## src/rtl/keypad_matrix_scan_pkg.sv

```systemverilog
// Shared keypad scan definitions: column drive patterns, debounce states, frame results.
package keypad_matrix_scan_pkg;

    localparam int unsigned NUM_COLS = 4;
    localparam int unsigned NUM_ROWS = 4;
    localparam int unsigned COL_W    = 2;
    localparam int unsigned CODE_W   = 4;
    localparam int unsigned CNT_W    = 4;
    localparam int unsigned DWELL_W  = 8;

    // Walking-zero column patterns, identical to the digit scanner's anode drive
    localparam logic [NUM_COLS-1:0] COL0_PAT = 4'b1110;
    localparam logic [NUM_COLS-1:0] COL1_PAT = 4'b1101;
    localparam logic [NUM_COLS-1:0] COL2_PAT = 4'b1011;
    localparam logic [NUM_COLS-1:0] COL3_PAT = 4'b0111;

    typedef enum logic [1:0] {
        ST_IDLE    = 2'd0,
        ST_CONFIRM = 2'd1,
        ST_PRESSED = 2'd2,
        ST_RELEASE = 2'd3
    } state_e;

    typedef enum logic [1:0] {
        RES_NONE   = 2'd0,
        RES_SINGLE = 2'd1,
        RES_MULTI  = 2'd2
    } frame_res_e;

    typedef struct packed {
        frame_res_e          kind;
        logic [CODE_W-1:0]   code;
    } frame_result_t;

    // Column index to active-low one-hot drive pattern
    function automatic logic [NUM_COLS-1:0] col_drive(input logic [COL_W-1:0] col);
        logic [NUM_COLS-1:0] pat;
        case (col)
            2'd0:    pat = COL0_PAT;
            2'd1:    pat = COL1_PAT;
            2'd2:    pat = COL2_PAT;
            default: pat = COL3_PAT;
        endcase
        return pat;
    endfunction

endpackage

```

## src/rtl/keypad_matrix_scan_if.sv

```systemverilog
// Keypad matrix pins and debounced key event outputs.
interface keypad_matrix_scan_if;
    import keypad_matrix_scan_pkg::*;

    logic [NUM_ROWS-1:0] row_in;
    logic [NUM_COLS-1:0] col_out;
    logic [CODE_W-1:0]   key_code;
    logic                key_valid;
    logic                key_press;
    logic                key_release;
    logic                multi_key;

    modport master (
        input  row_in,
        output col_out,
        output key_code,
        output key_valid,
        output key_press,
        output key_release,
        output multi_key
    );

    modport slave (
        output row_in,
        input  col_out,
        input  key_code,
        input  key_valid,
        input  key_press,
        input  key_release,
        input  multi_key
    );

endinterface

```

## src/rtl/keypad_matrix_scan_sync_2ff.sv

```systemverilog
// Two-flop synchronizer for asynchronous row lines; resets to idle (all ones).
module sync_2ff #(
    parameter int unsigned WIDTH = 4
) (
    input  logic             clk,
    input  logic             rst_n,
    input  logic [WIDTH-1:0] d_i,
    output logic [WIDTH-1:0] q_o
);

    logic [WIDTH-1:0] meta_q;
    logic [WIDTH-1:0] sync_q;

    // Metastability chain
    always_ff @(posedge clk or negedge rst_n) begin
        if (!rst_n) begin
            meta_q <= '1;
            sync_q <= '1;
        end else begin
            meta_q <= d_i;
            sync_q <= meta_q;
        end
    end

    assign q_o = sync_q;

endmodule

```

## src/rtl/keypad_matrix_scan.sv

```systemverilog
// 4x4 keypad scanner: walking-zero column drive, per-frame key decode, frame debounce FSM.
module keypad_matrix_scan
    import keypad_matrix_scan_pkg::*;
#(
    parameter int unsigned DWELL           = 4,
    parameter int unsigned DEBOUNCE_FRAMES = 3
) (
    input  logic                 base_scan_clock,
    input  logic                 RESETn,
    keypad_matrix_scan_if.master kp
);

    logic [NUM_ROWS-1:0] row_sync;

    logic [DWELL_W-1:0]  dwell_q, dwell_d;
    logic [COL_W-1:0]    col_q, col_d;
    logic [NUM_COLS-1:0] col_out_q, col_out_d;
    logic [1:0]          acc_cnt_q, acc_cnt_d;
    logic [CODE_W-1:0]   acc_code_q, acc_code_d;

    state_e              state_q, state_d;
    logic [CODE_W-1:0]   cand_q, cand_d;
    logic [CNT_W-1:0]    cnt_q, cnt_d;
    logic [CODE_W-1:0]   key_code_q, key_code_d;
    logic                key_valid_q, key_valid_d;
    logic                key_press_q, key_press_d;
    logic                key_release_q, key_release_d;
    logic                multi_key_q, multi_key_d;

    logic                sample_c;
    logic                eval_c;
    logic [1:0]          hits_c;
    logic [CODE_W-1:0]   hit_code_c;
    logic [2:0]          sum_c;
    logic [1:0]          tot_cnt_c;
    logic [CODE_W-1:0]   tot_code_c;
    frame_result_t       res_c;
    logic [CNT_W-1:0]    cnt_inc_c;
    logic                cnt_done_c;

    sync_2ff #(.WIDTH(NUM_ROWS)) u_sync (
        .clk   (base_scan_clock),
        .rst_n (RESETn),
        .d_i   (kp.row_in),
        .q_o   (row_sync)
    );

    // Sample on the last dwell cycle of a column; the frame closes on column 3
    assign sample_c = (dwell_q == DWELL_W'(DWELL - 1));
    assign eval_c   = sample_c && (col_q == COL_W'(NUM_COLS - 1));

    // Dwell counter and column stepping
    always_comb begin
        dwell_d   = dwell_q + DWELL_W'(1);
        col_d     = col_q;
        if (sample_c) begin
            dwell_d = '0;
            col_d   = col_q + COL_W'(1);
        end
        col_out_d = col_drive(col_d);
    end

    // Decode the current column's rows and fold them into the frame totals
    always_comb begin
        hits_c     = 2'd0;
        hit_code_c = '0;
        for (int r = 0; r < int'(NUM_ROWS); r++) begin
            if (!row_sync[r]) begin
                if (hits_c != 2'd2) hits_c = hits_c + 2'd1;
                hit_code_c = {2'(r), col_q};
            end
        end
        sum_c      = {1'b0, acc_cnt_q} + {1'b0, hits_c};
        tot_cnt_c  = (sum_c >= 3'd2) ? 2'd2 : sum_c[1:0];
        tot_code_c = (hits_c != 2'd0) ? hit_code_c : acc_code_q;
        res_c.code = tot_code_c;
        case (tot_cnt_c)
            2'd0:    res_c.kind = RES_NONE;
            2'd1:    res_c.kind = RES_SINGLE;
            default: res_c.kind = RES_MULTI;
        endcase
        acc_cnt_d  = acc_cnt_q;
        acc_code_d = acc_code_q;
        if (eval_c) begin
            acc_cnt_d  = 2'd0;
            acc_code_d = '0;
        end else if (sample_c) begin
            acc_cnt_d  = tot_cnt_c;
            acc_code_d = tot_code_c;
        end
    end

    assign cnt_inc_c  = cnt_q + CNT_W'(1);
    assign cnt_done_c = (cnt_inc_c == CNT_W'(DEBOUNCE_FRAMES));

    // Debounce FSM, stepped once per frame result
    always_comb begin
        state_d       = state_q;
        cand_d        = cand_q;
        cnt_d         = cnt_q;
        key_code_d    = key_code_q;
        key_valid_d   = key_valid_q;
        key_press_d   = 1'b0;
        key_release_d = 1'b0;
        multi_key_d   = 1'b0;
        if (eval_c) begin
            multi_key_d = (res_c.kind == RES_MULTI);
            case (state_q)
                ST_IDLE: begin
                    if (res_c.kind == RES_SINGLE) begin
                        cand_d = res_c.code;
                        cnt_d  = CNT_W'(1);
                        if (DEBOUNCE_FRAMES == 1) begin
                            state_d     = ST_PRESSED;
                            key_code_d  = res_c.code;
                            key_valid_d = 1'b1;
                            key_press_d = 1'b1;
                        end else begin
                            state_d = ST_CONFIRM;
                        end
                    end
                end
                ST_CONFIRM: begin
                    if (res_c.kind == RES_SINGLE && res_c.code == cand_q) begin
                        cnt_d = cnt_inc_c;
                        if (cnt_done_c) begin
                            state_d     = ST_PRESSED;
                            key_code_d  = cand_q;
                            key_valid_d = 1'b1;
                            key_press_d = 1'b1;
                        end
                    end else if (res_c.kind == RES_SINGLE) begin
                        cand_d = res_c.code;
                        cnt_d  = CNT_W'(1);
                    end else begin
                        state_d = ST_IDLE;
                        cnt_d   = '0;
                    end
                end
                ST_PRESSED: begin
                    if (res_c.kind == RES_NONE ||
                        (res_c.kind == RES_SINGLE && res_c.code != key_code_q)) begin
                        cnt_d = CNT_W'(1);
                        if (DEBOUNCE_FRAMES == 1) begin
                            state_d       = ST_IDLE;
                            key_valid_d   = 1'b0;
                            key_release_d = 1'b1;
                        end else begin
                            state_d = ST_RELEASE;
                        end
                    end
                end
                default: begin
                    if (res_c.kind == RES_SINGLE && res_c.code == key_code_q) begin
                        state_d = ST_PRESSED;
                    end else if (res_c.kind != RES_MULTI) begin
                        cnt_d = cnt_inc_c;
                        if (cnt_done_c) begin
                            state_d       = ST_IDLE;
                            key_valid_d   = 1'b0;
                            key_release_d = 1'b1;
                        end
                    end
                end
            endcase
        end
    end

    // State and output registers
    always_ff @(posedge base_scan_clock or negedge RESETn) begin
        if (!RESETn) begin
            dwell_q       <= '0;
            col_q         <= '0;
            col_out_q     <= COL0_PAT;
            acc_cnt_q     <= '0;
            acc_code_q    <= '0;
            state_q       <= ST_IDLE;
            cand_q        <= '0;
            cnt_q         <= '0;
            key_code_q    <= '0;
            key_valid_q   <= 1'b0;
            key_press_q   <= 1'b0;
            key_release_q <= 1'b0;
            multi_key_q   <= 1'b0;
        end else begin
            dwell_q       <= dwell_d;
            col_q         <= col_d;
            col_out_q     <= col_out_d;
            acc_cnt_q     <= acc_cnt_d;
            acc_code_q    <= acc_code_d;
            state_q       <= state_d;
            cand_q        <= cand_d;
            cnt_q         <= cnt_d;
            key_code_q    <= key_code_d;
            key_valid_q   <= key_valid_d;
            key_press_q   <= key_press_d;
            key_release_q <= key_release_d;
            multi_key_q   <= multi_key_d;
        end
    end

    assign kp.col_out     = col_out_q;
    assign kp.key_code    = key_code_q;
    assign kp.key_valid   = key_valid_q;
    assign kp.key_press   = key_press_q;
    assign kp.key_release = key_release_q;
    assign kp.multi_key   = multi_key_q;

endmodule
```

## src/flat_wrapper.sv

```systemverilog
// flat-port wrapper written by rule: the top's interface ports become plain ports
module keypad_matrix_scan_flat import keypad_matrix_scan_pkg::*;
#(
    parameter int unsigned DWELL           = 4,
    parameter int unsigned DEBOUNCE_FRAMES = 3
)
  (base_scan_clock, RESETn, kp_row_in, kp_col_out, kp_key_code, kp_key_valid, kp_key_press, kp_key_release, kp_multi_key);
  keypad_matrix_scan_if kp_i ();
  input  logic base_scan_clock;
  input  logic RESETn;
  input wire logic [$bits(kp_i.row_in)-1:0] kp_row_in;
  output wire logic [$bits(kp_i.col_out)-1:0] kp_col_out;
  output wire logic [$bits(kp_i.key_code)-1:0] kp_key_code;
  output wire logic [$bits(kp_i.key_valid)-1:0] kp_key_valid;
  output wire logic [$bits(kp_i.key_press)-1:0] kp_key_press;
  output wire logic [$bits(kp_i.key_release)-1:0] kp_key_release;
  output wire logic [$bits(kp_i.multi_key)-1:0] kp_multi_key;
  assign kp_i.row_in = kp_row_in;
  assign kp_col_out = kp_i.col_out;
  assign kp_key_code = kp_i.key_code;
  assign kp_key_valid = kp_i.key_valid;
  assign kp_key_press = kp_i.key_press;
  assign kp_key_release = kp_i.key_release;
  assign kp_multi_key = kp_i.multi_key;
  keypad_matrix_scan #(.DWELL(DWELL), .DEBOUNCE_FRAMES(DEBOUNCE_FRAMES)) u_core (.base_scan_clock(base_scan_clock), .RESETn(RESETn), .kp(kp_i));
endmodule
```

## config.mk

```make
export PLATFORM = asap7
export DESIGN_NAME = keypad_matrix_scan_flat
export DESIGN_NICKNAME = d
export VERILOG_FILES = /design/src/rtl/keypad_matrix_scan_pkg.sv /design/src/rtl/keypad_matrix_scan_if.sv /design/src/rtl/keypad_matrix_scan_sync_2ff.sv /design/src/rtl/keypad_matrix_scan.sv /design/src/flat_wrapper.sv
export SDC_FILE = /design/constraint.sdc
export NUM_CORES = 1
export LEC_CHECK = 0
export ABC_AREA = 1
export BUFFER_PORTS_ARGS = -buffer_cell BUFx4_ASAP7_75t_R
export CAP_MARGIN = 10
export CORE_MARGIN = 2
export CORE_UTILIZATION = 40
export CORNER = WC
export DETAILED_ROUTE_END_ITERATION = 8
export GPL_ROUTABILITY_DRIVEN = 0
export SLEW_MARGIN = 15
export SYNTH_ARGS = -nofsm -noshare
export SYNTH_HDL_FRONTEND = slang
export SYNTH_SLANG_ARGS = --single-unit
```

## constraint.sdc

```tcl
# times in ps, capacitances in fF
create_clock -name base_scan_clock -period 650 [get_ports base_scan_clock]
set_input_delay 130 -clock base_scan_clock [delete_from_list [all_inputs] [get_ports base_scan_clock]]
set_output_delay 130 -clock base_scan_clock [all_outputs]
set_load 1 [all_outputs]
```

==> flow_metrics.env, run 1 <==
export IMPL_rsz0062_at_grt="false"
export IMPL_ys_ff_latch=46
export IMPL_worstSetupPathType="flop to flop"
export IMPL_place_area_um2=45.0
export IMPL_numCtsBuffers=5
export IMPL_hp_class="primary input to flop"
export IMPL_relSlewSlack_pct=43.7
export IMPL_cp_slowest_cell="DFFASRHQNx1"
export IMPL_clockRootBuffer="BUFx2"
export IMPL_ios=18
export IMPL_h_tree_depth=2
export IMPL_p_leak_nw=453
export IMPL_syn2layout_area_growth_pct=14.4
export IMPL_p_sw_share_pct=36.8
export IMPL_synthAdderAreaFrac_pct=0
export IMPL_track_usage_pct=4.13
export IMPL_synth_xor_area_share_pct=4.41
export IMPL_endpoint_kind="flop"
export IMPL_worstHoldStart="kp_row_in[0]"
export IMPL_seq_area_frac_synth_pct=43.6
export IMPL_die_area_um2=196
export IMPL_reg2reg_to="u_core.cand_q[1]"
export IMPL_fin_nets=352
export IMPL_period_minus_slack_ps=602
export IMPL_cts_setup_buffers=0
export IMPL_core_area_um2=96.6
export IMPL_worstRegToRegCells=9
export IMPL_drive_gt1_share_pct=17.6
export IMPL_hold_viol=0
export IMPL_worst_pin_slew_ps=180
export IMPL_start_kind="flop"
export IMPL_num_vias=2374
export IMPL_synth_comb_area_leader="simple AND/OR/NAND/NOR gates"
export IMPL_cp_common_cell="NAND2x1"
export IMPL_final_area_um2=45.8
export IMPL_grtUsagem3_pct=8.11
export IMPL_switchingPower_mw=0.0351
export IMPL_vias_per_cell=5.67
export IMPL_grt_pass1_vias=2243
export IMPL_seqPwrFrac_pct=45.7
export IMPL_die_y_um=14.0
export IMPL_path_clk_slew_ps=73
export IMPL_setup_viol=0
export IMPL_ir_worst_vdd_v=0.000931
export IMPL_whs_endpoint="u_core.u_sync.meta_q[0]"
export IMPL_max_clock_freq_ghz=1.66
export IMPL_p_int_mw=0.0599
export IMPL_holdPathStages=1
export IMPL_gr_max_usage_layer="M2"
export IMPL_routedWlPerCell_um=1.50
export IMPL_cpLargestDelayFamily="simple AND/OR/NAND/NOR gates"
export IMPL_cp_cell_sequence="NOR2x2 > NAND2x1 > NAND2x1 > XNOR2x2 > NOR2x1 > NAND3x2 > AND3x1 > NAND2x1 > OAI21x1"
export IMPL_ys_flop_type="DFFASRHQNx1"
export IMPL_worst_path_buf_inv=0
export IMPL_n_antenna_cell=0
export IMPL_power_density_mw_per_mm2=2090
export IMPL_synthCells=284
export IMPL_tns_ps=0
export IMPL_fin_skew_ps=12.1
export IMPL_async_flop_share_pct=100
export IMPL_grt_max_degree=47
export IMPL_grt_pass1_wl_mm=1.07
export IMPL_p_clk_share_pct=37.4
export IMPL_synth_compound_area_share_pct=15.7
export IMPL_cts_hold_buffers=0
export IMPL_drc_errors=0
export IMPL_mostFrequentLayoutCells="INVx1, DFFASRHQNx1, TIEHIx1, NAND2x1, NOR2x1"
export IMPL_clockBufferDepth=2
export IMPL_yosys_cell_types_count=35
export IMPL_critical_path_max_stage_delay_ps=126
export IMPL_avgSynthCellArea_um2=0.141
export IMPL_worst_path_max_fanout=11
export IMPL_combPwrFrac_pct=16.9
export IMPL_ant_nets=0
export IMPL_rows=36
export IMPL_whs_ps=45.5
export IMPL_reg2reg_slack_ps=48
export IMPL_gr_usage_m4_pct=1.25
export IMPL_wl_um=629
export IMPL_clock_latency_ps=87
export IMPL_use_m2_pct=9.83
export IMPL_cts_resized=0
export IMPL_yosysWarningCount=1
export IMPL_period_share_pct=92.7
export IMPL_cts_tree="built"
export IMPL_slew_viol_final=0
export IMPL_mostFrequentLayoutCell="INVx1"
export IMPL_place_inst=411
export IMPL_power_mw=0.0955
export IMPL_status="completed"
export IMPL_fin_cells=419
export IMPL_rr_startpoint="u_core.u_sync.q_o[1]"
export IMPL_synth_cell_area_um2=40.0
export IMPL_required_ps=706
export IMPL_cp_arrival_ps=658
export IMPL_drtPass1Iterations=3
export IMPL_dr_first_iter_drc_count=85
export IMPL_cap_violations=0
export IMPL_clock_sinks=46
export IMPL_start_util_pct=41.4
export IMPL_fp_dieW_um=14.0
export IMPL_synth_simple_gate_area_share_pct=27.9
export IMPL_io_buffers=17
export IMPL_detailed_place_hpwl_um=501
export IMPL_grt_ovfl_total=0
worst register-to-register path: stages (launching register included):
cell and delay (ps):
DFFASRHQNx1 126, NOR2x2 68, NAND2x1 65, NAND2x1 37, XNOR2x2 52, NOR2x1 34
NAND3x2 45, AND3x1 95, NAND2x1 34, OAI21x1 17
cell families (layout without fill, tap and decap cells):
group | count (synthesis) | after routing
and+or+nand+nor | 110 | 110
buffers and inverters | 62 | 80
AOI/OAI and AO/OA | 54 | 54
DFF | 46 | 46
xor gates and xnor gates | 11 | 11
other | 1 | 46
metal layers:
metal	part of all wire [%]	wire length (um)	up-vias
M7	0	0	-
M6	0	0	0
M5	1.6	10	0
M4	4.1	26	18
M3	50	315	51
M2	44	276	1352
M1	-	-	953
synth_stat cells, types with 2 or more instances:
library cell / instances / area [um^2]
AND3x1: 3 / 0.262
AOI21x1: 20 / 2.33
XNOR2x2: 3 / 0.481
AND2x2: 8 / 0.700
NAND2x1: 44 / 3.85
NAND3x1: 9 / 1.44
OA21x2: 2 / 0.204
NOR2x1: 31 / 2.71
OAI21x1: 17 / 1.98
INVx1: 51 / 2.23
XOR2x2: 8 / 1.28
DFFASRHQNx1: 46 / 17.4
AO22x1: 3 / 0.394
AO32x1: 3 / 0.350
BUFx2: 5 / 0.365
OR3x1: 2 / 0.175
NAND3x2: 2 / 0.583
NOR2x2: 4 / 0.583
NAND2x2: 2 / 0.292
AO21x1: 5 / 0.437
AOI211x1: 2 / 0.350
sequential cells by signal (all words and copies together) (netlist names):
signal and flops:
u_core.acc_code_q 4, u_core.kp.key_code 4, u_core.kp.key_valid 1, u_core.dwell_q 8
u_core.u_sync.q_o 4, u_core.kp.col_out 4, u_core.kp.multi_key 1, u_core.cnt_q 4
u_core.kp.key_press 1, u_core.cand_q 4, u_core.kp.key_release 1, u_core.acc_cnt_q 2
u_core.u_sync.meta_q 4, u_core.state_q 2, u_core.col_q 2
stage by stage:
step                util [%]  setup slack (ps)
floorplan                  -               137
global placement        46.6              67.2
detailed placement      46.6              59.5
CTS                     47.4              45.2
global route            47.4              24.6
finish                  47.4              47.7
worst max-delay path by stage:
stage | start | to | slack (ps) | cells after the start
3_5_place_dp | u_core.u_sync.q_o[1] | u_core.cand_q[1] | 59 | 9
6_report | u_core.u_sync.q_o[1] | u_core.cand_q[1] | 48 | 9
4_1_cts | u_core.u_sync.q_o[1] | u_core.cand_q[1] | 45 | 9
3_3_place_gp | u_core.u_sync.q_o[1] | u_core.cand_q[0] | 67 | 9
2_1_floorplan | u_core.u_sync.q_o[1] | u_core.cnt_q[1] | 137 | 11
5_1_grt | u_core.u_sync.q_o[2] | u_core.cand_q[1] | 25 | 10
cell type report:
| cell class | count | area [um^2] |
|---|---|---|
| repair buffers | 18 | 1.81 |
| flip-flops and latches | 46 | 17.4 |
| multi-input cells | 175 | 19.2 |
| fillers | 526 | 50.8 |
| well taps | 72 | 2.10 |
| clock buffers | 6 | 0.569 |
| clock inverters | 2 | 0.190 |
| inverters | 54 | 2.45 |
| tie cells | 46 | 2.01 |
power groups by stage:
stage	clock [mW]	sequential, mW	combinational [mW]
floorplan	0	0.0443	0.0143
global placement	0	0.0450	0.0162
detailed placement	0	0.0450	0.0162
CTS	0.0361	0.0436	0.0162
global route	0.0382	0.0438	0.0173
finish	0.0357	0.0436	0.0161
No activity file was read; power rests on OpenSTA's default activity.
==> run 2, diff against run 1 <==
- CORE_UTILIZATION: 40 -> 61
- PLACE_DENSITY: not set -> 0.82
==> run 2 against run 1 <==
- non-clock buffer count decreased by 1
- clock power decreased by 6.2%
- routed wire length decreased by 8.3%
- final cell count decreased by 3.6%
- global-route usage increased by 0.97 points
==> flow_metrics.env, run 2 (synthesis results as in run 1) <==
export IMPL_rsz0062_at_grt="false"
export IMPL_cts_tree="built"
export IMPL_endpoint_kind="flop"
export IMPL_h_tree_depth=2
export IMPL_io_buffers=17
export IMPL_clockRootBuffer="BUFx2"
export IMPL_rows=29
export IMPL_period_minus_slack_ps=594
export IMPL_period_share_pct=91.3
export IMPL_relSlewSlack_pct=44.9
export IMPL_cp_arrival_ps=650
export IMPL_ios=18
export IMPL_whs_ps=41.3
export IMPL_start_util_pct=63.5
export IMPL_clock_sinks=46
export IMPL_max_clock_freq_ghz=1.68
export IMPL_p_leak_nw=450
export IMPL_worst_path_max_fanout=11
export IMPL_hp_class="primary input to flop"
export IMPL_ant_nets=0
export IMPL_grt_max_degree=47
export IMPL_status="completed"
export IMPL_die_area_um2=146
export IMPL_vias_per_cell=5.97
export IMPL_track_usage_pct=5.09
export IMPL_path_clk_slew_ps=71
export IMPL_worstSetupPathType="flop to flop"
export IMPL_grt_pass1_wl_mm=1.01
export IMPL_cts_resized=0
export IMPL_largest_register="u_core.dwell_q"
export IMPL_clockBufferDepth=2
export IMPL_fin_nets=351
export IMPL_fin_cells=404
export IMPL_fin_ws_ps=56.3
export IMPL_syn2layout_area_growth_pct=13.1
export IMPL_clock_latency_ps=89
export IMPL_cap_violations=0
export IMPL_cts_hold_buffers=0
export IMPL_ir_worst_vdd_v=0.000746
export IMPL_required_ps=706
export IMPL_fillerInstances=353
export IMPL_regArea_um2=17.4
export IMPL_slew_viol_final=0
export IMPL_wl_um=577
export IMPL_drive_gt1_share_pct=17.3
export IMPL_n_antenna_cell=0
export IMPL_multi_input_area_um2=19.2
export IMPL_mostFrequentLayoutCell="INVx1"
export IMPL_dr_first_iter_drc_count=70
export IMPL_power_density_mw_per_mm2=2050
export IMPL_largest_reg_flops=8
export IMPL_num_vias=2411
export IMPL_grt_ovfl_total=0
export IMPL_grt_pass1_vias=2218
export IMPL_numCtsBuffers=5
export IMPL_start_kind="flop"
export IMPL_place_inst=396
export IMPL_fin_skew_ps=12.4
export IMPL_cts_setup_buffers=0
export IMPL_drc_errors=0
export IMPL_tns_ps=0
export IMPL_dp_worst_setup_slack_ps=66.0
export IMPL_die_y_um=12.1
export IMPL_routedWlPerCell_um=1.43
export IMPL_core_area_um2=63.0
export IMPL_hold_viol=0
export IMPL_worst_pin_slew_ps=176
export IMPL_detailed_place_hpwl_um=473
export IMPL_fp_dieW_um=12.1
export IMPL_mostFrequentLayoutCells="INVx1, DFFASRHQNx1, TIEHIx1, NAND2x1, NOR2x1"
export IMPL_drtPass1Iterations=4
export IMPL_setup_viol=0
[run 2: changes by cell type in the layout (fill, tap and decap cells not counted)]
cell / previous run / this run
BUFx10: 1 / 0
INVx3: 2 / 1
INVx8: 0 / 1
BUFx2: 6 / 5
INVx4: 1 / 2
[run 2: worst paths after layout]
path	from	to	slack [ps]	cells past startpoint
setup reg to reg	u_core.u_sync.q_o[1]	u_core.cand_q[2]	56	9
hold / removal	kp_row_in[0]	u_core.u_sync.meta_q[0]	41	1
min in group asynchronous	RESETn	u_core.kp.key_press	56	1
hold reg to reg	u_core.u_sync.meta_q[3]	u_core.u_sync.q_o[3]	53	1
max in group asynchronous	RESETn	u_core.u_sync.q_o[0]	485	1
setup / recovery	u_core.u_sync.q_o[1]	u_core.cand_q[2]	56	9
[run 2: power breakdown]
| group | internal [mW] | switching, mW | total [mW] | leakage (nW) |
|---|---|---|---|---|
| clock | 0.00934 | 0.0241 | 0.0335 | 11.1 |
| combinational | 0.00502 | 0.0102 | 0.0156 | 345 |
| sequential | 0.0419 | 0.00198 | 0.0440 | 94.0 |
[run 2: worst max-delay path: stages, from the launching register on]
cell	delay [ps]
DFFASRHQNx1	126
NOR2x2	68
NAND2x1	62
NAND2x1	36
XNOR2x2	52
NOR2x1	34
NAND3x2	44
AND3x1	92
NAND2x1	31
OAI21x1	16
[run 2: cell type report]
type	count	area share, %
tie cells	46	4.44
inverters	54	5.41
multi-input cells	175	42.5
clock inverters	3	0.773
flip-flops and latches	46	38.5
repair buffers	17	3.83
well taps	58	3.74
clock buffers	5	0.805
[run 2: metal layers]
layer  up-vias  share of wire, %  routed length [um]  track usage (%)
M2        1342                40                 228             11.6
M4          14               6.9                  40             1.50
M6           0                 0                   0                0
M1         951                 -                   -                -
M7           -                 0                   0                0
M3         104                51                 297             10.5
M5           0               1.6                   9             1.05
[run 2: metrics by stage]
stage / power, mW / utilization (%) / instance area, um^2
detailed placement: 0.0609 / 70.7 / 44.6
floorplan: 0.0586 / - / 42.0
global route: 0.0970 / 71.9 / 45.3
global placement: 0.0607 / 70.7 / 44.6
finish: 0.0930 / 71.9 / 45.3
CTS: 0.0934 / 71.9 / 45.3
==> run 3, diff against run 2 <==
==> constraint.sdc (replaced) <==
# times in ps, capacitances in fF
create_clock -name base_scan_clock -period 650 [get_ports base_scan_clock]
set_input_delay 32.5 -clock base_scan_clock [delete_from_list [all_inputs] [get_ports base_scan_clock]]
set_output_delay 32.5 -clock base_scan_clock [all_outputs]
set_load 1 [all_outputs]
==> run 3 against run 2 <==
- count of clock-buffer cells in the layout did not move
- sequential share of layout area is 0.97 points lower
- clock power about the same
- sequential power hardly changed
- via count increased by 2.6%
- critical endpoint unchanged
- largest power group unchanged
==> flow_metrics.env, run 3 (synthesis results as in run 1) <==
export IMPL_mostFrequentLayoutCells="INVx1, DFFASRHQNx1, TIEHIx1, NAND2x1, NOR2x1"
export IMPL_hp_class="primary input to async pin"
export IMPL_fin_nets=367
export IMPL_ir_worst_vdd_v=0.000763
export IMPL_cp_common_cell="NAND2x1"
export IMPL_io_buffers=17
export IMPL_clock_latency_ps=89
export IMPL_status="completed"
export IMPL_rr_startpoint="u_core.u_sync.q_o[1]"
export IMPL_grt_max_degree=36
export IMPL_cp_cell_sequence="NOR2x2 > NAND2x1 > NAND2x1 > XNOR2x2 > NOR2x1 > NAND3x2 > AND3x1 > NAND2x1 > OAI21x1"
export IMPL_required_ps=706
export IMPL_worstSetupStartpoint="u_core.u_sync.q_o[1]"
export IMPL_clock_sinks=46
export IMPL_worstSetupPathType="flop to flop"
export IMPL_tns_ps=0
export IMPL_drc_errors=0
export IMPL_relSlewSlack_pct=28.1
export IMPL_drtPass1Iterations=3
export IMPL_fp_dieW_um=12.1
export IMPL_grt_ovfl_total=0
export IMPL_endpoint_kind="flop"
export IMPL_die_area_um2=146
export IMPL_rsz0062_at_grt="false"
export IMPL_detailed_place_hpwl_um=473
export IMPL_syn2layout_area_growth_pct=16.0
export IMPL_p_leak_nw=466
export IMPL_cp_slowest_cell="DFFASRHQNx1"
export IMPL_vias_per_cell=5.89
export IMPL_rows=29
export IMPL_cts_tree="built"
export IMPL_power_mw=0.0943
export IMPL_routedWlPerCell_um=1.44
export IMPL_fin_skew_ps=11.7
export IMPL_numCtsBuffers=5
export IMPL_hold_viol=0
export IMPL_clockBufferDepth=2
export IMPL_max_clock_freq_ghz=1.68
export IMPL_start_util_pct=63.5
export IMPL_ios=18
export IMPL_cp_arrival_ps=650
export IMPL_track_usage_pct=5.34
export IMPL_start_kind="flop"
export IMPL_grt_pass1_wl_mm=1.05
export IMPL_largest_register="u_core.dwell_q"
export IMPL_die_y_um=12.1
export IMPL_wl_um=604
export IMPL_power_density_mw_per_mm2=2030
export IMPL_critical_path_max_stage_delay_ps=126
export IMPL_drive_gt1_share_pct=21.0
export IMPL_num_vias=2474
export IMPL_cpLargestDelayFamily="simple AND/OR/NAND/NOR gates"
export IMPL_path_clk_slew_ps=76
export IMPL_grt_pass1_vias=2282
export IMPL_worst_path_max_fanout=11
export IMPL_whs_ps=7.16
export IMPL_ant_nets=0
export IMPL_h_tree_depth=2
export IMPL_setup_viol=0
export IMPL_core_area_um2=63.0
export IMPL_period_minus_slack_ps=594
export IMPL_cap_violations=0
export IMPL_period_share_pct=91.3
export IMPL_n_antenna_cell=0
export IMPL_worst_path_buf_inv=0
export IMPL_slew_viol_final=0
export IMPL_clockRootBuffer="BUFx2"
export IMPL_largest_reg_flops=8
export IMPL_dr_first_iter_drc_count=68
export IMPL_worst_pin_slew_ps=230
export IMPL_mostFrequentLayoutCell="INVx1"
run 3: changes by cell type in the layout (fill, tap and decap cells not counted), sizes merged:
cell  before  now
BUF       22   38
run 3: worst min-delay path, stage by stage:
cell and delay, ps:
BUFx2 19, BUFx2 23, BUFx2 23, BUFx4 48
run 3: routing by layer:
metal | vias to the layer above | wire (um) | track usage (%)
M1 | 983 | - | -
M4 | 14 | 46 | 1.72
M3 | 101 | 312 | 11.1
M2 | 1376 | 235 | 11.9
M5 | 0 | 10 | 1.10
M7 | - | 0 | 0
M6 | 0 | 0 | 0
run 3: worst paths after layout:
kind / endpoint / slack, ps / cells past startpoint
worst max-delay path: u_core.cand_q[2] / 56 / 9
worst min-delay path: u_core.kp.col_out[3] / 7 / 4
worst max register to register: u_core.cand_q[2] / 56 / 9
worst min register to register: u_core.u_sync.q_o[3] / 54 / 1
max in group asynchronous: u_core.dwell_q[0] / 473 / 5
min in group base_scan_clock: u_core.u_sync.meta_q[3] / 23 / 4
run 3: per-stage QoR:
step / instances / worst slack, ps / area, um^2 / util [%]
global route: 420 / 30.1 / 46.4 / 73.7
CTS: 420 / 53.8 / 46.4 / 73.7
detailed placement: 396 / 66.0 / 44.6 / 70.7
global placement: 396 / 78.5 / 44.6 / 70.7
floorplan: 329 / 137 / 42.0 / -
finish: 420 / 56.3 / 46.4 / 73.7
run 3: area by class of cell:
type	instances	area [um^2]
Fill cell	343	16.6
Timing Repair Buffer	33	2.90
Inverter	54	2.45
Tie cell	46	2.01
Clock inverter	3	0.350
Tap cell	58	1.69
Multi-Input combinational cell	175	19.2
Sequential cell	46	17.4
Clock buffer	5	0.365
run 3: report_power, final:
group	internal, mW	switching (mW)	leakage (nW)
Clock	0.00934	0.0240	11.1
Sequential	0.0419	0.00197	94.0
Combinational	0.00597	0.0106	360
run 3: repair_timing:
| item | CTS | global route |
|---|---|---|
| setup endpoints to repair | 0 | 0 |
| resized for setup | 0 | 0 |
| endpoints found under the hold margin | 50 | 0 |
| hold buffers | 16 | 0 |
| setup buffers | 0 | 0 |
